## src/rtl/cyclic_lamp_ctrl_if.sv

```systemverilog
// cyclic_lamp_ctrl_if: run/pedestrian controls and registered lamp outputs of the junction controller
interface cyclic_lamp_ctrl_if #(parameter int NUM_WAYS = 2);
  localparam int AW = $clog2(NUM_WAYS);
  logic                  enable;
  logic                  ped_req;
  logic [3*NUM_WAYS-1:0] light;
  logic [AW-1:0]         active_way;
  logic [1:0]            phase;
  logic                  walk;
  modport master (output enable, ped_req, input light, active_way, phase, walk);
  modport slave  (input enable, ped_req, output light, active_way, phase, walk);
endinterface

```

## src/rtl/cyclic_lamp_ctrl.sv

```systemverilog
// cyclic_lamp_ctrl: round-robin N-way lamp sequencer GREEN->YELLOW->ALL_RED; define CYCLIC_LAMP_PED_EN for the WALK phase
module cyclic_lamp_ctrl #(
  parameter int NUM_WAYS       = 2,
  parameter int CNT_W          = 8,
  parameter int GREEN_CYCLES   = 8,
  parameter int YELLOW_CYCLES  = 3,
  parameter int ALL_RED_CYCLES = 2,
  parameter int WALK_CYCLES    = 6
) (
  input logic          clock,
  input logic          reset_n,
  cyclic_lamp_ctrl_if.slave bus
);
  localparam int AW = $clog2(NUM_WAYS);
  localparam logic [CNT_W-1:0] G_LD  = CNT_W'(GREEN_CYCLES - 1);
  localparam logic [CNT_W-1:0] Y_LD  = CNT_W'(YELLOW_CYCLES - 1);
  localparam logic [CNT_W-1:0] AR_LD = CNT_W'(ALL_RED_CYCLES - 1);
  typedef enum logic [1:0] {ALL_RED = 2'b00, GREEN = 2'b01, YELLOW = 2'b10, WALK = 2'b11} state_e;
  state_e                state_q, state_d;
  logic [CNT_W-1:0]      timer_q, timer_d;
  logic [AW-1:0]         way_q, way_d;
  logic                  started_q, started_d;
  logic [3*NUM_WAYS-1:0] light_q, light_d;
`ifdef CYCLIC_LAMP_PED_EN
  localparam logic [CNT_W-1:0] W_LD = CNT_W'(WALK_CYCLES - 1);
  logic pend_q, pend_d, walk_q, go_walk;
  assign go_walk  = pend_q | bus.ped_req;
  assign bus.walk = walk_q;
`else
  localparam int unused_walk_cycles = WALK_CYCLES;
  logic unused_ped;
  assign unused_ped = bus.ped_req;
  assign bus.walk   = 1'b0;
`endif
  always_comb begin
    state_d   = state_q;
    timer_d   = timer_q;
    way_d     = way_q;
    started_d = started_q;
    light_d   = '0;
`ifdef CYCLIC_LAMP_PED_EN
    pend_d = (bus.enable && state_q != WALK) ? (pend_q | bus.ped_req) : pend_q;
`endif
    if (bus.enable) begin
      if (timer_q != '0) timer_d = timer_q - 1'b1;
      else case (state_q)
        // the very first GREEN after reset belongs to way 0, later ones rotate
        ALL_RED: begin
          state_d   = GREEN;
          timer_d   = G_LD;
          started_d = 1'b1;
          way_d     = (!started_q || way_q == AW'(NUM_WAYS - 1)) ? '0 : way_q + 1'b1;
        end
        GREEN: begin
          state_d = YELLOW;
          timer_d = Y_LD;
        end
`ifdef CYCLIC_LAMP_PED_EN
        YELLOW: begin
          state_d = go_walk ? WALK : ALL_RED;
          timer_d = go_walk ? W_LD : AR_LD;
          if (go_walk) pend_d = 1'b0;
        end
        WALK: begin
          state_d = ALL_RED;
          timer_d = AR_LD;
        end
`else
        YELLOW: begin
          state_d = ALL_RED;
          timer_d = AR_LD;
        end
`endif
        default: begin
          state_d   = ALL_RED;
          timer_d   = AR_LD;
          way_d     = '0;
          started_d = 1'b0;
        end
      endcase
    end
    for (int k = 0; k < NUM_WAYS; k++)
      light_d[3*k +: 3] = (way_d != AW'(k)) ? 3'b100 :
                          (state_d == GREEN) ? 3'b010 :
                          (state_d == YELLOW) ? 3'b001 : 3'b100;
  end
  always_ff @(posedge clock or negedge reset_n) begin
    if (!reset_n) begin
      state_q   <= ALL_RED;
      timer_q   <= AR_LD;
      way_q     <= '0;
      started_q <= 1'b0;
      light_q   <= {NUM_WAYS{3'b100}};
`ifdef CYCLIC_LAMP_PED_EN
      pend_q    <= 1'b0;
      walk_q    <= 1'b0;
`endif
    end else begin
      state_q   <= state_d;
      timer_q   <= timer_d;
      way_q     <= way_d;
      started_q <= started_d;
      light_q   <= light_d;
`ifdef CYCLIC_LAMP_PED_EN
      pend_q    <= pend_d;
      walk_q    <= (state_d == WALK);
`endif
    end
  end
  assign bus.light      = light_q;
  assign bus.active_way = way_q;
  assign bus.phase      = state_q;
endmodule

```

## src/flat_wrapper.sv

```systemverilog
// flat-port wrapper written by rule: the top's interface ports become plain ports
module cyclic_lamp_ctrl_flat 
#(
  parameter int NUM_WAYS       = 2,
  parameter int CNT_W          = 8,
  parameter int GREEN_CYCLES   = 8,
  parameter int YELLOW_CYCLES  = 3,
  parameter int ALL_RED_CYCLES = 2,
  parameter int WALK_CYCLES    = 6
)
  (clock, reset_n, bus_enable, bus_ped_req, bus_light, bus_active_way, bus_phase, bus_walk);
  cyclic_lamp_ctrl_if #(.NUM_WAYS(NUM_WAYS)) bus_i ();
  input logic clock;
  input logic reset_n;
  input wire logic [$bits(bus_i.enable)-1:0] bus_enable;
  input wire logic [$bits(bus_i.ped_req)-1:0] bus_ped_req;
  output wire logic [$bits(bus_i.light)-1:0] bus_light;
  output wire logic [$bits(bus_i.active_way)-1:0] bus_active_way;
  output wire logic [$bits(bus_i.phase)-1:0] bus_phase;
  output wire logic [$bits(bus_i.walk)-1:0] bus_walk;
  assign bus_i.enable = bus_enable;
  assign bus_i.ped_req = bus_ped_req;
  assign bus_light = bus_i.light;
  assign bus_active_way = bus_i.active_way;
  assign bus_phase = bus_i.phase;
  assign bus_walk = bus_i.walk;
  cyclic_lamp_ctrl #(.NUM_WAYS(NUM_WAYS), .CNT_W(CNT_W), .GREEN_CYCLES(GREEN_CYCLES), .YELLOW_CYCLES(YELLOW_CYCLES), .ALL_RED_CYCLES(ALL_RED_CYCLES), .WALK_CYCLES(WALK_CYCLES)) u_core (.clock(clock), .reset_n(reset_n), .bus(bus_i));
endmodule
```

## config.mk

```make
export PLATFORM = ihp-sg13g2
export DESIGN_NAME = cyclic_lamp_ctrl_flat
export DESIGN_NICKNAME = d
export VERILOG_FILES = /design/src/rtl/cyclic_lamp_ctrl_if.sv /design/src/rtl/cyclic_lamp_ctrl.sv /design/src/flat_wrapper.sv
export SDC_FILE = /design/constraint.sdc
export NUM_CORES = 1
export LEC_CHECK = 0
export BUFFER_PORTS_ARGS = -buffer_cell sg13g2_buf_2
export CAP_MARGIN = 5
export CORE_AREA = 30 30 93 96
export CTS_CLUSTER_DIAMETER = 200
export DETAILED_ROUTE_END_ITERATION = 7
export DIE_AREA = 0 0 123 126
export GPL_ROUTABILITY_DRIVEN = 0
export HOLD_SLACK_MARGIN = 0.02
export PLACE_DENSITY_LB_ADDON = 0.2
export SLEW_MARGIN = 20
export SYNTH_ARGS = -nofsm -noshare
export SYNTH_HDL_FRONTEND = slang
export SYNTH_SLANG_ARGS = --single-unit
```

## constraint.sdc

```tcl
create_clock -name clock -period 1.1 [get_ports clock]
set_input_delay 0.11 -clock clock [delete_from_list [all_inputs] [get_ports clock]]
set_output_delay 0.11 -clock clock [all_outputs]
set_load 0.01 [all_outputs]
```

## ihp-sg13g2_excerpts/config.mk

```make
# Excerpt of ihp-sg13g2/config.mk
# The design's config.mk overrides what is set with ?=.
export DONT_USE_CELLS += \
sg13g2_lgcp_1 \
sg13g2_sighold \
sg13g2_slgcp_1 \
sg13g2_dfrbp_2
export IO_PLACER_V ?= Metal2
export IO_PLACER_H ?= Metal3
export CORE_MARGIN ?= 17.5
export PLACE_DENSITY ?= 0.65
export MIN_ROUTING_LAYER    ?= Metal2
export MAX_ROUTING_LAYER    ?= Metal5
```

## ihp-sg13g2_excerpts/tech.lef

```lef
# Excerpt of ihp-sg13g2/lef/sg13g2_tech.lef
LAYER Metal2
  TYPE ROUTING ;
  DIRECTION VERTICAL ;
  PITCH 0.48 ;
  WIDTH 0.20 ;
END Metal2
LAYER Metal3
  TYPE ROUTING ;
  DIRECTION HORIZONTAL ;
  PITCH 0.42 ;
  WIDTH 0.20 ;
END Metal3
LAYER Metal4
  TYPE ROUTING ;
  DIRECTION VERTICAL ;
  PITCH 0.48 ;
  WIDTH 0.20 ;
END Metal4
LAYER Metal5
  TYPE ROUTING ;
  DIRECTION HORIZONTAL ;
  PITCH 0.42 ;
  WIDTH 0.20 ;
END Metal5
# Excerpt of ihp-sg13g2/lef/sg13g2_stdcell.lef
SITE CoreSite
  CLASS CORE ;
  SIZE 0.48 BY 3.78 ;
END CoreSite
```

## ihp-sg13g2_excerpts/setRC.tcl

```tcl
# Excerpt of ihp-sg13g2/setRC.tcl
# kohm/um and pF/um, for estimates until the routed wires are extracted.
set_layer_rc -layer Metal2 -resistance 2.53519E-03 -capacitance 1.69121E-04
set_layer_rc -layer Metal3 -resistance 1.54329E-03 -capacitance 1.82832E-04
set_layer_rc -layer Metal4 -resistance 6.31424E-04 -capacitance 1.66454E-04
set_layer_rc -layer Metal5 -resistance 6.84051E-04 -capacitance 8.57431E-05
set_wire_rc -signal -resistance 2.07259E-03 -capacitance 1.73072E-04
set_wire_rc -clock -resistance 2.48603E-03 -capacitance 1.44812E-04
```

## ihp-sg13g2_excerpts/cells.lib

```liberty
/* An excerpt, not the whole library; the values are those that the flow read. It holds, for a
   selection of cell families, the type with the most total area after synthesis of run 1. It also
   covers part of the worst setup path after synthesis of run 1. Some of that path's arcs have their
   delay table, in full. Other cells, attributes and tables are omitted. */
/* ihp-sg13g2/lib/sg13g2_stdcell_typ_1p20V_25C.lib */
library (sg13g2_stdcell_typ_1p20V_25C) {
  delay_model : table_lookup;
  capacitive_load_unit (1,pf);
  leakage_power_unit : "1pW";
  time_unit : "1ns";
  voltage_unit : "1V";
  nom_temperature : 25;
  nom_voltage : 1.2;
  operating_conditions (sg13g2_stdcell_typ_1p20V_25C) {
    process : 1;
    temperature : 25;
    voltage : 1.2;
  }
  lu_table_template (TIMING_DELAY_7x7ds1) {
    variable_1 : input_net_transition;
    variable_2 : total_output_net_capacitance;
  }
  cell (sg13g2_a21oi_1) {
    area : 9.072;
    cell_leakage_power : 114.477;
    pin (Y) {
      direction : "output";
      function : "!((A1*A2)+B1)";
      max_capacitance : 0.3;
    }
    pin (A1) {
      direction : "input";
      capacitance : 0.00301392;
      rise_capacitance : 0.00298592;
      fall_capacitance : 0.00304192;
    }
    pin (A2) {
      direction : "input";
      capacitance : 0.00304949;
      rise_capacitance : 0.00309582;
      fall_capacitance : 0.00300316;
    }
    pin (B1) {
      direction : "input";
      capacitance : 0.00287829;
      rise_capacitance : 0.0029488;
      fall_capacitance : 0.00280779;
    }
  }
  cell (sg13g2_dfrbpq_1) {
    area : 48.9888;
    cell_leakage_power : 510.516;
    pin (Q) {
      direction : "output";
      function : "IQ";
      max_capacitance : 0.3;
      timing () {
        related_pin : "CLK";
        timing_sense : non_unate;
        timing_type : rising_edge;
        cell_fall (TIMING_DELAY_7x7ds1) {
          index_1 ("0.0186, 0.0966, 0.174, 0.3294, 0.6408, 1.263, 2.5074");
          index_2 ("0.001, 0.0234, 0.039, 0.0648, 0.108, 0.18, 0.3");
          values ( \
            "0.154285, 0.209118, 0.243731, 0.300859, 0.396453, 0.555453, 0.820278", \
            "0.191894, 0.246853, 0.281603, 0.338701, 0.434144, 0.593605, 0.857955", \
            "0.217177, 0.272107, 0.306819, 0.363899, 0.459339, 0.618299, 0.883161", \
            "0.253708, 0.308658, 0.343414, 0.400468, 0.495945, 0.654813, 0.919667", \
            "0.304544, 0.359502, 0.394272, 0.451322, 0.546755, 0.705678, 0.97054", \
            "0.373717, 0.428682, 0.463415, 0.520528, 0.615938, 0.774976, 1.03977", \
            "0.460282, 0.51517, 0.549932, 0.607023, 0.702482, 0.861511, 1.12629" \
          );
        }
      }
    }
    pin (CLK) {
      direction : "input";
      capacitance : 0.00276968;
      rise_capacitance : 0.00296935;
      fall_capacitance : 0.00253673;
    }
    pin (D) {
      direction : "input";
      capacitance : 0.00141962;
      rise_capacitance : 0.00140953;
      fall_capacitance : 0.00142972;
    }
    pin (RESET_B) {
      direction : "input";
      capacitance : 0.00508666;
      rise_capacitance : 0.00509659;
      fall_capacitance : 0.00507838;
    }
    ff (IQ,IQN) {
      clear : "RESET_B'";
      clocked_on : "CLK";
      next_state : "D";
    }
  }
  cell (sg13g2_nor2_1) {
    area : 7.2576;
    cell_leakage_power : 82.9235;
    pin (Y) {
      direction : "output";
      function : "!(A+B)";
      max_capacitance : 0.3;
    }
    pin (A) {
      direction : "input";
      capacitance : 0.00304068;
      rise_capacitance : 0.00301218;
      fall_capacitance : 0.00306918;
    }
    pin (B) {
      direction : "input";
      capacitance : 0.00291906;
      rise_capacitance : 0.00299277;
      fall_capacitance : 0.00284534;
    }
  }
  cell (sg13g2_o21ai_1) {
    area : 9.072;
    cell_leakage_power : 126.64;
    pin (Y) {
      direction : "output";
      function : "!((A1+A2)*B1)";
      max_capacitance : 0.3;
      timing () {
        related_pin : "A2";
        timing_sense : negative_unate;
        timing_type : combinational;
        cell_rise (TIMING_DELAY_7x7ds1) {
          index_1 ("0.0186, 0.0966, 0.174, 0.3294, 0.6408, 1.263, 2.5074");
          index_2 ("0.001, 0.0234, 0.039, 0.0648, 0.108, 0.18, 0.3");
          values ( \
            "0.0584838, 0.216364, 0.323736, 0.501108, 0.797254, 1.29094, 2.11355", \
            "0.0878974, 0.251992, 0.359716, 0.537206, 0.834034, 1.32767, 2.1505", \
            "0.108542, 0.286795, 0.394957, 0.572486, 0.869307, 1.3633, 2.186", \
            "0.138326, 0.351492, 0.466028, 0.646014, 0.942668, 1.43697, 2.25916", \
            "0.182284, 0.454787, 0.590403, 0.787454, 1.09313, 1.58775, 2.4096", \
            "0.246029, 0.602823, 0.773941, 1.01491, 1.36082, 1.8818, 2.7062", \
            "0.341258, 0.812032, 1.03885, 1.34698, 1.78162, 2.39048, 3.28783" \
          );
        }
      }
    }
    pin (A1) {
      direction : "input";
      capacitance : 0.00337155;
      rise_capacitance : 0.00346418;
      fall_capacitance : 0.00327892;
    }
    pin (A2) {
      direction : "input";
      capacitance : 0.0033406;
      rise_capacitance : 0.00352754;
      fall_capacitance : 0.00315366;
    }
    pin (B1) {
      direction : "input";
      capacitance : 0.00320963;
      rise_capacitance : 0.00329962;
      fall_capacitance : 0.00311964;
    }
  }
  cell (sg13g2_or4_1) {
    area : 14.5152;
    pin (X) {
      direction : "output";
      function : "(A+B+C+D)";
      max_capacitance : 0.3;
      timing () {
        related_pin : "A";
        timing_sense : positive_unate;
        timing_type : combinational;
        cell_fall (TIMING_DELAY_7x7ds1) {
          index_1 ("0.0186, 0.0966, 0.174, 0.3294, 0.6408, 1.263, 2.5074");
          index_2 ("0.001, 0.0234, 0.039, 0.0648, 0.108, 0.18, 0.3");
          values ( \
            "0.186325, 0.273292, 0.314355, 0.376627, 0.47518, 0.635858, 0.90263", \
            "0.21251, 0.299456, 0.341238, 0.403, 0.501472, 0.662333, 0.928837", \
            "0.231399, 0.318971, 0.360401, 0.422785, 0.520952, 0.681753, 0.948369", \
            "0.259576, 0.349301, 0.391453, 0.454151, 0.552887, 0.713769, 0.980452", \
            "0.297874, 0.392412, 0.436033, 0.500334, 0.599201, 0.760749, 1.0277", \
            "0.342544, 0.448359, 0.494647, 0.560988, 0.661532, 0.823234, 1.09098", \
            "0.390952, 0.517973, 0.570618, 0.642783, 0.748923, 0.912335, 1.18113" \
          );
        }
      }
    }
    pin (A) {
      direction : "input";
      capacitance : 0.00258785;
      rise_capacitance : 0.00260102;
      fall_capacitance : 0.00257468;
    }
    pin (B) {
      direction : "input";
      capacitance : 0.00249715;
      rise_capacitance : 0.00253225;
      fall_capacitance : 0.00246206;
    }
    pin (C) {
      direction : "input";
      capacitance : 0.00246439;
      rise_capacitance : 0.00251537;
      fall_capacitance : 0.00241342;
    }
    pin (D) {
      direction : "input";
      capacitance : 0.00238229;
      rise_capacitance : 0.00248657;
      fall_capacitance : 0.00227801;
    }
  }
}
```

======== Cells and area after synthesis of run 1, for the excerpt's cell types ========
instances and area
  cell type         count  total area (sq um)
  dfrbpq_1          18     881.8
  o21ai_1           12     108.9
  a21oi_1           6      54.4
  nor2_1            7      50.8
  or4_1             1      14.5
  other types (19)  43     428.1
  all cells         87     1538.5

======== Slew, load and delay along the worst setup path after synthesis of run 1 ========
No wires, ideal clock.
launch
  kind .................................... register -> register
  launch clock arrival .................... 0.0000 ns
arc by arc
  cell type  pins      edge in and out  input slew (ns)  fanout  load (pF)  arc delay (ns)
  dfrbpq_1   CLK -> Q  rise -> fall     0.0000           5       0.0160     0.1820
  or4_1      A -> X    fall -> fall     0.0574           4       0.0167     0.2604
  or3_1      B -> X    fall -> fall     0.0859           1       0.0026     0.1577
  buf_2      A -> X    fall -> fall     0.0333           6       0.0182     0.0910
  o21ai_1    A2 -> Y   fall -> rise     0.0410           1       0.0031     0.0818
  a21oi_1    A2 -> Y   rise -> fall     0.0705           1       0.0014     0.0648
end of the path
  data arrival time ....................... 0.8378 ns
  data required time ...................... 0.9755 ns
  setup slack ............................. 0.1377 ns

==> results of run 1 <==
worst max-delay path: cells and delay by family, from the launching register on:
kind | cells | cell delay, ps
AOI/OAI and AO/OA | 1 | 90
buffers and inverters | 1 | 130
DFF | 1 | 200
and+or+nand+nor | 3 | 490
state kept, by name, indices dropped and copies added (netlist names):
signal and cells:
u_core.started_q 1, u_core.timer_q 8, u_core.bus.phase 2, u_core.bus.active_way 1, u_core.bus.light 6
cell usage in the layout, fill, tap and decap left out, types with 2 or more instances in the layout:
cell | Yosys | layout
buf_1 | 2 | 9
inv_1 | 5 | 7
a21oi_1 | 6 | 6
or2_1 | 2 | 2
nand3b_1 | 2 | 2
nand2b_1 | 3 | 3
nand3_1 | 4 | 4
a22oi_1 | 2 | 2
nand2_1 | 6 | 6
o21ai_1 | 12 | 12
buf_2 | 3 | 18
nor2b_1 | 4 | 4
nor2_1 | 7 | 7
dfrbpq_1 | 18 | 18
mux2_2 | 2 | 2
worst max-delay path by stage:
stage | end | slack, ps
after floorplan | u_core.started_q | 140
final | u_core.bus.light[3] | 60
after global routing | u_core.bus.active_way | -4
after global placement | u_core.bus.light[0] | 80
after CTS | u_core.bus.light[3] | 20
after detailed placement | u_core.bus.light[0] | 60
synth_stat cells, drive strengths merged (3+ instances only):
master  number  area share (%)
nand3        4             2.4
nor2b        4             2.4
nand2b       3             1.8
o21ai       12             7.1
nand2        6             2.8
a21oi        6             3.5
inv          5             1.8
nor2         7             3.3
buf          5             2.7
dfrbpq      18              57
area by class of cell:
class | count | area [µm²] | area share, %
flip-flops and latches | 18 | 881.8 | 50.78
clock inverters | 2 | 10.89 | 0.6270
tie cells | 1 | 7.258 | 0.4180
repair buffers | 22 | 183.3 | 10.55
inverters | 5 | 27.22 | 1.567
multi-input cells | 58 | 580.6 | 33.44
clock buffers | 5 | 45.36 | 2.612
power groups by stage:
stage	Sequential (mW)	Clock, mW	Combinational (mW)
after floorplan	1.30	0	0.400
after global placement	1.30	0	0.606
after detailed placement	1.31	0	0.617
after CTS	1.29	0.249	0.624
after global routing	1.31	0.275	0.678
final	1.29	0.241	0.613
through the flow:
stage                     cell area [µm²]  setup WS [ps]  setup TNS (ps)
after floorplan                      1539          137.7               0
after global placement               1671          75.46               0
after detailed placement             1671          63.25               0
after CTS                            1727          16.61               0
after global routing                 1736         -4.033          -4.033
final                                1736          61.26               0
per-layer routing:
layer | up-vias | track usage (%) | routed length, µm
Metal5 | - | 0 | 0
Metal4 | 0 | 0 | 14
Metal3 | 6 | 3.647 | 1171
Metal2 | 307 | 6.483 | 1417
Metal1 | 357 | - | -
cell families (layout without fill, tap and decap cells):
family                 after synthesis  count (layout)
flip-flops                          18              18
AND/OR/NAND/NOR                     35              35
buffers and inverters               10              34
multiplexers                         2               2
other                                1               1
AO/OA/AOI/OAI                       21              21
==> out/metrics.csv, run 1 <==
stage;metric;value;unit
status;status;complete, no violations;
setup_path;startpoint;u_core.timer_q[7];
clocking;clk_path_buf_depth;2;
setup_path;r2r_slack;60;ps
floorplan;initial_utilization;38.37;%
timing;period_share;94.43;%
floorplan;tapCellCount;0;
floorplan;row_count;17;
cells_and_area;layoutNonFillerInstCount;111;
route;finalWirelength;2603;µm
clocking;cts_resized;0;
pwr;leakagePower;147.8;nW
synthesis;synth_seq_cells;18;
floorplan;placeableCoreArea;4010;µm²
synthesis;yosys.area_share.simple;22.29;%
timing;fin_hold_ws;92.91;ps
clocking;clk_latency;200;ps
synthesis;synth.avg_cell_area;17.69;µm²
setup_path;cp_max_fo;5;
synthesis;yosysSeqAreaShare;57.31;%
timing;report.final.slew_viol_count;0;
cells_and_area;final.fill_count;249;
synthesis;synthFlopType;dfrbpq_1;
timing;worst_pin_slew;230.9;ps
route;wl_per_cell;23.45;µm
floorplan;die_area;15500;µm²
timing;max_freq;962.7;MHz
clocking;cts_hold_buf;0;
synthesis;synthMuxAreaShare;2.594;%
route;drc;0;
timing;hold_violations;0;
cells_and_area;antenna_cells;0;
hold_path;hold_start;bus_enable;
setup_path;worstPathCellList;or4_1 -> nor4_2 -> buf_2 -> a22oi_1 -> nor2b_1;
clocking;post-cts-setup-buffer-count;0;
global_routing;grt_pass1_wl;4024;µm
synthesis;ys.warnings.count;1;
timing;setup_violations;0;
route;avgViaCountPerCell;6.036;
setup_path;regToRegEndpoint;u_core.bus.light[3];
clocking;cts_buffers;5;
timing;finClkSkew;9.090;ps
clocking;cts_sinks;18;
global_routing;antenna_found_initial;0;
setup_path;max_stage_delay;270;ps
route;drt-pass1-iter-count;4;
job;maxCapViolCount;0;
placement;port_buffers;11;
synthesis;synth_compound_area_share;12.85;%
cells_and_area;final_nets;115;
cells_and_area;final_util;43.30;%
synthesis;synth_comb_area_leader;simple AND/OR/NAND/NOR gates;
setup_path;arrival;1110;ps
floorplan;io_pins;14;
pwr;internal-power;1.576;mW
pwr;seq_power_share;60.2;%
route;first_iter_violations;38;
hold_path;hp-class;in2reg;
placement;hpwl;1972;µm
setup_path;reg2reg_depth;5;
timing;drv_fanout;0;
clocking;cts_root_buf;buf_2;
clocking;h-tree-depth;2;
global_routing;overflow;0;
pwr;p_clk_share;11.2;%
pwr;p_switching;0.5694;mW
hold_path;hold_path_end;u_core.timer_q[0];
pwr;fin_total_pwr;2.146;mW
route;vias;670;
placement;dp_cells;103;
floorplan;die-height;126;µm
setup_path;critical_path_required;1170;ps
synthesis;synth.cell_area;1539;µm²
setup_path;critical_path.slowest_cell;or4_1;
setup_path;crit_path_start_kind;flip-flop;
synthesis;synthDistinctLibCells;24;
route;drt.antenna.violating_nets;0;
setup_path;critPathKind;reg2reg;
clocking;cts_tree;done;
global_routing;grt_max_degree;9;
timing;maxSlewHeadroom;90.79;%
pwr;p_comb_share;28.6;%
cells_and_area;drive_above_1_share;21.62;%
pwr;max-vdd-ir-drop;11090;µV
global_routing;grt_pass1_vias;681;
floorplan;fp.dieW;123;µm
hold_path;min_delay_path_depth;3;
pwr;swShare;26.54;%
setup_path;reg2reg_from;u_core.timer_q[7];
synthesis;syn_inst;87;
synthesis;syn_nets;91;
cells_and_area;area_delta_synth_final;12.85;%
setup_path;endpoint_kind;flip-flop;
global_routing;grt_usage;2.442;%
clocking;clk_pin_slew;60;ps
pwr;power.density;1236;nW/µm²
timing;min_period;1039;ps
synthesis;yosys.area_share.xor_xnor;0;%
(Power assumes the default switching activity.)
==> run 2, diff against run 1 <==
--- a/config.mk
+++ b/config.mk
@@ -6,11 +6,13 @@
 export NUM_CORES = 1
 export LEC_CHECK = 0
 export BUFFER_PORTS_ARGS = -buffer_cell sg13g2_buf_2
-export CAP_MARGIN = 5
-export CORE_AREA = 30 30 93 96
+export CAP_MARGIN = 20
+export CELL_PAD_IN_SITES_DETAIL_PLACEMENT = 2
+export CELL_PAD_IN_SITES_GLOBAL_PLACEMENT = 2
+export CORE_MARGIN = 30
+export CORE_UTILIZATION = 37
 export CTS_CLUSTER_DIAMETER = 200
 export DETAILED_ROUTE_END_ITERATION = 7
-export DIE_AREA = 0 0 123 126
 export GPL_ROUTABILITY_DRIVEN = 0
 export HOLD_SLACK_MARGIN = 0.02
 export PLACE_DENSITY_LB_ADDON = 0.2
==> constraint.sdc (replaced) <==
create_clock -name clock -period 1.1 [get_ports clock]
set_input_delay 0.165 -clock clock [delete_from_list [all_inputs] [get_ports clock]]
set_output_delay 0.165 -clock clock [all_outputs]
set_load 0.01 [all_outputs]
==> run 2 against run 1 <==
  * Sequential share of layout area is 0.37 points lower
  * Flip-flop and latch count is the same
  * Sequential power barely moved
  * Critical path depth is 1 lower
  * Highest routed layer unchanged
==> out/metrics.csv, run 2 (synthesized netlist as in run 1, its figures left out) <==
stage;metric;value;unit;change
placement;preCtsSetupSlack;98.01;ps;+34.76 ps
timing;report.final.slew_viol_count;0;;unchanged
clocking;cts_sinks;18;;unchanged
setup_path;crit_path_start_kind;flip-flop;;
cells_and_area;antenna_cells;0;;unchanged
placement;place_area;1693;µm²;+1.3%
floorplan;initial_utilization;39.85;%;+1.5 points
setup_path;critical_path_required;1180;ps;about the same
timing;max_freq;993.5;MHz;+3.2%
clocking;h-tree-depth;2;;unchanged
setup_path;arrival;1080;ps;-30 ps
setup_path;critPathKind;reg2reg;;
global_routing;grt_pass1_vias;762;;+12%
cells_and_area;final_nets;117;;+1.7%
clocking;cts_resized;0;;unchanged
timing;period_share;91.50;%;-2.9 points
setup_path;reg2reg_depth;4;;-1
global_routing;overflow;0;;unchanged
pwr;power.density;1231;nW/µm²;-0.40%
floorplan;io_pins;14;;unchanged
route;vias;666;;-0.60%
timing;fin_setup_tns;0;ps;unchanged
clocking;clk_pin_slew;50;ps;about the same
cells_and_area;drive_above_1_share;20.35;%;-1.3 points
cells_and_area;area_delta_synth_final;13.68;%;
hold_path;hp-class;in2async;;
timing;worst_slack;93.49;ps;+32.22 ps
pwr;fin_total_pwr;2.153;mW;+0.32%
floorplan;die_area;15500;µm²;about the same
clocking;cts_buffers;5;;unchanged
job;maxCapViolCount;0;;unchanged
global_routing;grt_usage;2.740;%;+0.30 points
route;finalWirelength;2806;µm;+7.8%
pwr;leakagePower;134.1;nW;-9.3%
cells_and_area;largest_reg_flops;8;;unchanged
setup_path;endpoint_kind;flip-flop;;
floorplan;die-height;124.5;µm;-1.2%
route;drc;0;;unchanged
setup_path;max_stage_delay;270;ps;about the same
cells_and_area;final_cell_mix;18 x dfrbpq_1, 17 x buf_2, 12 x o21ai_1, 12 x buf_1;;
route;drt-pass1-iter-count;3;;-1
timing;setup_violations;0;;unchanged
cells_and_area;final_area;1749;µm²;+0.73%
placement;dp_cells;106;;+2.9%
cells_and_area;layoutNonFillerInstCount;113;;+1.8%
timing;rsz0062_at_grt;false;;
setup_path;reg2reg_from;u_core.timer_q[2];;
timing;hold_violations;0;;unchanged
placement;port_buffers;11;;unchanged
setup_path;worstPathCellList;or4_1 -> or3_1 -> a22oi_1 -> nor2_1;;
cells_and_area;final.fill_count;263;;+5.6%
route;first_iter_violations;48;;+26%
timing;finClkSkew;4.840;ps;-4.249 ps
setup_path;r2r_slack;90;ps;+30 ps
floorplan;fp.dieW;124.5;µm;+1.2%
clocking;cts_root_buf;buf_2;;
global_routing;grt_pass1_wl;4564;µm;+13%
clocking;clk_path_buf_depth;2;;unchanged
timing;drv_fanout;0;;unchanged
setup_path;cp_max_fo;6;;+1
placement;hpwl;2246;µm;+14%
route;drt.antenna.violating_nets;0;;unchanged
setup_path;critical_path.slowest_cell;or4_1;;
cells_and_area;final_common_cell;dfrbpq_1;;
floorplan;row_count;16;;-1
clocking;cts_tree;done;;
status;status;complete, no violations;;
timing;min_period;1007;ps;-32.22 ps
floorplan;tapCellCount;0;;unchanged
timing;maxSlewHeadroom;90.90;%;+0.11 points
cells_and_area;top_register;u_core.timer_q;;
route;wl_per_cell;24.83;µm;+5.9%
global_routing;antenna_found_initial;0;;unchanged
pwr;max-vdd-ir-drop;7698;µV;-31%
clocking;clk_latency;190;ps;about the same
timing;worst_pin_slew;228.1;ps;-2.853 ps
floorplan;placeableCoreArea;3861;µm²;-3.7%
global_routing;grt_max_degree;9;;unchanged
setup_path;regToRegEndpoint;u_core.bus.light[0];;
route;avgViaCountPerCell;5.894;;-2.4%
[run 2: cell count changes in the layout (fill, tap and decap cells not counted), sizes merged]
| cell | previous run | this run |
|---|---|---|
| buf | 27 | 29 |
[run 2: power breakdown]
group | switching, mW | internal, mW | total, mW
clock network | 0.141 | 0.0957 | 0.237
registers | 0.0959 | 1.19 | 1.29
logic | 0.333 | 0.292 | 0.626
[run 2: timing repair]
| action | in CTS | in global routing |
|---|---|---|
| setup buffers | 0 | 0 |
| setup endpoints to repair | 0 | 1 |
| hold buffers | 0 | 0 |
| endpoints found under the hold margin | 0 | 0 |
[run 2: worst max-delay path by stage]
stage | endpoint | startpoint | slack [ps]
floorplan | u_core.started_q | u_core.timer_q[2] | 140
global placement | u_core.bus.phase[1] | u_core.timer_q[2] | 100
detailed placement | u_core.bus.phase[1] | u_core.timer_q[2] | 100
CTS | u_core.bus.phase[1] | u_core.timer_q[3] | 70
global route | u_core.bus.phase[1] | u_core.timer_q[1] | 1
finish | u_core.bus.light[0] | u_core.timer_q[2] | 90
[run 2: metal layers]
metal	routed length, µm	vias up	part of all wire [%]	track usage (%)
Metal1	-	363	-	-
Metal2	1496	301	53	6.285
Metal3	1299	2	46	4.821
Metal4	10	0	0.36	0
Metal5	0	-	0	0
[run 2: area by class of cell]
cell class                 instances  area, µm²  area share, %
sequential                        18      881.8          50.41
inverter                           5      27.22          1.556
tie                                1      7.258         0.4149
clock buffer                       5      45.36          2.593
timing repair buffer              24      196.0          11.20
clock inverter                     2      10.89         0.6224
multi-input combinational         58      580.6          33.20
[run 2: metrics by stage]
stage | hold WS (ps) | util [%]
floorplan | 261.7 | -
global placement | 284.4 | 43.84
detailed placement | 288.8 | 43.84
CTS | 147.1 | 45.30
global route | 130.8 | 45.30
finish | 157.5 | 45.30
[run 2: worst max-delay path, delay by kind of cell (launching register included)]
kind	cells	cell delay, ps
compound gates	1	140
flops	1	180
simple gates	3	570
==> run 3, diff against run 2 <==
--- a/config.mk
+++ b/config.mk
@@ -5,12 +5,14 @@
 export SDC_FILE = /design/constraint.sdc
 export NUM_CORES = 1
 export LEC_CHECK = 0
+export ABC_AREA = 1
+export ABC_CLOCK_PERIOD_IN_PS = 1100
 export BUFFER_PORTS_ARGS = -buffer_cell sg13g2_buf_2
 export CAP_MARGIN = 20
 export CELL_PAD_IN_SITES_DETAIL_PLACEMENT = 2
 export CELL_PAD_IN_SITES_GLOBAL_PLACEMENT = 2
 export CORE_MARGIN = 30
-export CORE_UTILIZATION = 37
+export CORE_UTILIZATION = 36
 export CTS_CLUSTER_DIAMETER = 200
 export DETAILED_ROUTE_END_ITERATION = 7
 export GPL_ROUTABILITY_DRIVEN = 0
==> run 3 against run 2 <==
  * The flow now finishes with violations (setup timing)
  * Critical path type unchanged
  * Die area rose by 0.12%
  * Final cell count rose by 20%
  * Clock power rose by 2%
==> out/metrics.csv, run 3 <==
stage;metric;value;unit;change
setup_path;critical_path.slowest_cell;dfrbpq_2;;
floorplan;placeableCoreArea;4133;µm²;+7.0%
clocking;cts_root_buf;buf_2;;
clocking;h-tree-depth;2;;unchanged
job;maxCapViolCount;0;;unchanged
synthesis;synth.avg_cell_area;16.13;µm²;-8.8%
pwr;power.density;1160;nW/µm²;-5.7%
timing;setup_violations;6;;+6
floorplan;die_area;15520;µm²;+0.12%
floorplan;row_count;17;;+1
pwr;leakagePower;142.9;nW;+6.6%
placement;dp_cells;119;;+12%
route;vias;691;;+3.8%
synthesis;ys_top_cells_by_count;18 x dfrbpq_1, 16 x nand2_1, 14 x inv_1;;
route;finalWirelength;3202;µm;+14%
timing;finClkSkew;7.987;ps;+3.147 ps
cells_and_area;drive_above_1_share;32.35;%;+12 points
setup_path;regToRegEndpoint;u_core.bus.active_way;;
pwr;internal-power;1.595;mW;+0.83%
route;metal2Wirelength;2063;µm;+38%
route;wl_per_cell;23.54;µm;-5.2%
floorplan;die-height;124.6;µm;about the same
status;status;finished, violations left;;
global_routing;grt_max_degree;9;;unchanged
setup_path;arrival;1210;ps;+130 ps
synthesis;synth_area_leaders;dfrbpq_1 59%, nand2_1 7.7%, nor2_1 5.3%;;
pwr;max-vdd-ir-drop;8704;µV;+13%
synthesis;synth_seq_cells;18;;unchanged
setup_path;max_stage_delay;210;ps;-60 ps
cells_and_area;final_util;45.70;%;+0.40 points
synthesis;synthDistinctLibCells;20;;-17%
floorplan;io_pins;14;;unchanged
global_routing;grt_pass1_wl;5025;µm;+10%
route;first_iter_violations;60;;+25%
clocking;cts_hold_buf;0;;unchanged
cells_and_area;layoutNonFillerInstCount;136;;+20%
route;metal3_length;1139;µm;-12%
timing;drv_fanout;0;;unchanged
route;drt.antenna.violating_nets;0;;unchanged
setup_path;critPathKind;reg2reg;;
setup_path;r2r_slack;-30;ps;-120 ps
clocking;cts_tree;done;;
setup_path;critical_path_required;1180;ps;about the same
cells_and_area;antenna_cells;0;;unchanged
pwr;p_switching;0.5965;mW;+4.5%
synthesis;yosysSeqAreaShare;58.77;%;+1.5 points
global_routing;grt_usage;3.028;%;+0.29 points
route;avgViaCountPerCell;5.081;;-14%
timing;fin_hold_ws;186.6;ps;+29.12 ps
placement;port_buffers;11;;unchanged
status;violations;setup timing;;
timing;report.final.slew_viol_count;0;;unchanged
cells_and_area;final_common_cell;buf_1;;
synthesis;syn_nets;97;;+6.6%
global_routing;antenna_found_initial;0;;unchanged
clocking;clk_pin_slew;60;ps;about the same
global_routing;overflow;0;;unchanged
timing;hold_violations;0;;unchanged
pwr;p_clk_share;11.0;%;about the same
pwr;swShare;27.22;%;+0.71 points
cells_and_area;final_nets;140;;+20%
pwr;seq_power_share;59.6;%;-0.3 points
floorplan;initial_utilization;36.30;%;-3.5 points
timing;period_share;102.8;%;+11 points
placement;hpwl;2410;µm;+7.3%
clocking;cts_sinks;18;;unchanged
floorplan;fp.dieW;124.6;µm;about the same
route;drc;0;;unchanged
synthesis;synth.cell_area;1501;µm²;-2.5%
route;top_layer;Metal3;;
pwr;p_comb_share;29.4;%;+0.3 points
cells_and_area;largest_reg_flops;8;;unchanged
setup_path;cp_max_fo;6;;unchanged
timing;worst_slack;-30.29;ps;-123.8 ps
cells_and_area;area_delta_synth_final;25.88;%;
setup_path;startpoint;u_core.timer_q[0];;
synthesis;synth_largest_area_cell;dfrbpq_1;;
global_routing;grt_pass1_vias;773;;+1.4%
timing;maxSlewHeadroom;92.36;%;+1.5 points
timing;rsz0062_at_grt;true;;
route;wl_metal4;0;µm;-100%
setup_path;reg2reg_from;u_core.timer_q[0];;
clocking;clk_path_buf_depth;2;;unchanged
clocking;clk_latency;190;ps;about the same
synthesis;syn_inst;93;;+6.9%
setup_path;endpoint_kind;flip-flop;;
cells_and_area;top_register;u_core.timer_q;;
setup_path;crit_path_start_kind;flip-flop;;
synthesis;ys.warnings.count;1;;unchanged
synthesis;synth_top_area_share;58.77;%;+1.5 points
route;drt-pass1-iter-count;2;;-1
clocking;cts_buffers;5;;unchanged
setup_path;reg2reg_depth;9;;+5
cells_and_area;final_cell_mix;23 x buf_1, 18 x buf_2, 17 x dfrbpq_1;;
timing;max_freq;884.7;MHz;-11%
floorplan;tapCellCount;0;;unchanged
timing;worst_pin_slew;191.4;ps;-36.62 ps
timing;min_period;1130;ps;+123.8 ps
hold_path;hp-class;in2async;;
synthesis;synthFlopType;dfrbpq_1;;
synthesis;yosysMostFrequentCell;dfrbpq_1;;
setup_path;worstPathCellList;inv_4 -> nor2_2 -> nand2_2 -> nor3_2 -> nand3_1 -> buf_4 -> nor2b_2 -> nand2b_2 -> buf_1;;
-- run 3: cell types whose count changed in the layout (fill, tap and decap cells not counted), moves of 2 or more --
cell,previous run,this run
nand2_2,0,10
nand2_1,6,12
nand3b_1,2,0
o21ai_1,12,1
nor2_2,0,6
a21oi_2,0,2
inv_1,7,15
buf_1,12,23
nor2b_1,4,1
mux2_2,2,0
or2_1,2,0
-- run 3: worst max path at each step --
stage / end / slack (ps) / cells after the start
floorplan: u_core.bus.light[2] / 140 / 8
global placement: u_core.bus.light[3] / -7 / 7
detailed placement: u_core.bus.light[0] / -70 / 8
CTS: u_core.bus.light[0] / -60 / 9
global route: u_core.bus.light[5] / -140 / 9
finish: u_core.bus.active_way / -30 / 9
-- run 3: power by group through the flow --
stage | registers, mW | logic, mW | clock network (mW)
floorplan | 1.32 | 0.335 | 0
global placement | 1.30 | 0.569 | 0
detailed placement | 1.32 | 0.598 | 0
CTS | 1.30 | 0.634 | 0.252
global route | 1.32 | 0.728 | 0.280
finish | 1.31 | 0.645 | 0.241
-- run 3: cell type report --
cell class,count,area (µm²)
Clock buffer,5,45.36
Fill cell,290,2244
Tie cell,1,7.258
Timing Repair Buffer,37,299.4
Clock inverter,2,10.89
Inverter,15,88.91
Sequential cell,18,883.6
Multi-Input combinational cell,58,553.4
-- run 3: worst max-delay path, delay by kind of cell (launching register included) --
kind	cells	cell delay, ps
flops	1	210
simple gates	6	600
buf+inv	3	220
-- run 3: kinds of logic (layout without fill, tap and decap cells) --
group	count (synthesis)	count (layout)	share of synthesized area, %
flops	18	18	58.77
simple gates	47	47	27.57
compound gates	11	11	6.888
buf+inv	16	59	6.288
other cells	1	1	0.4837
-- run 3: per-layer routing --
layer,up-vias,track usage [%]
Metal1,386,-
Metal2,305,8.837
Metal3,0,3.869
Metal4,0,0
Metal5,-,0
-- run 3: repair_timing --
item                                    CTS  global route
setup buffers                             6             5
pin swaps                                 3             2
hold endpoints to repair                  0             0
endpoints found under the setup margin   10            14
resized for setup                         5             6
-- run 3: per-stage QoR --
stage	TNS [ps]	setup WS (ps)	power, mW	cell area, µm²
floorplan	0	136.6	1.654	1501
global placement	-14.64	-7.378	1.874	1718
detailed placement	-318.6	-66.84	1.914	1718
CTS	-303.7	-56.03	2.190	1838
global route	-909.4	-141.1	2.331	1889
finish	-143.5	-30.29	2.192	1889
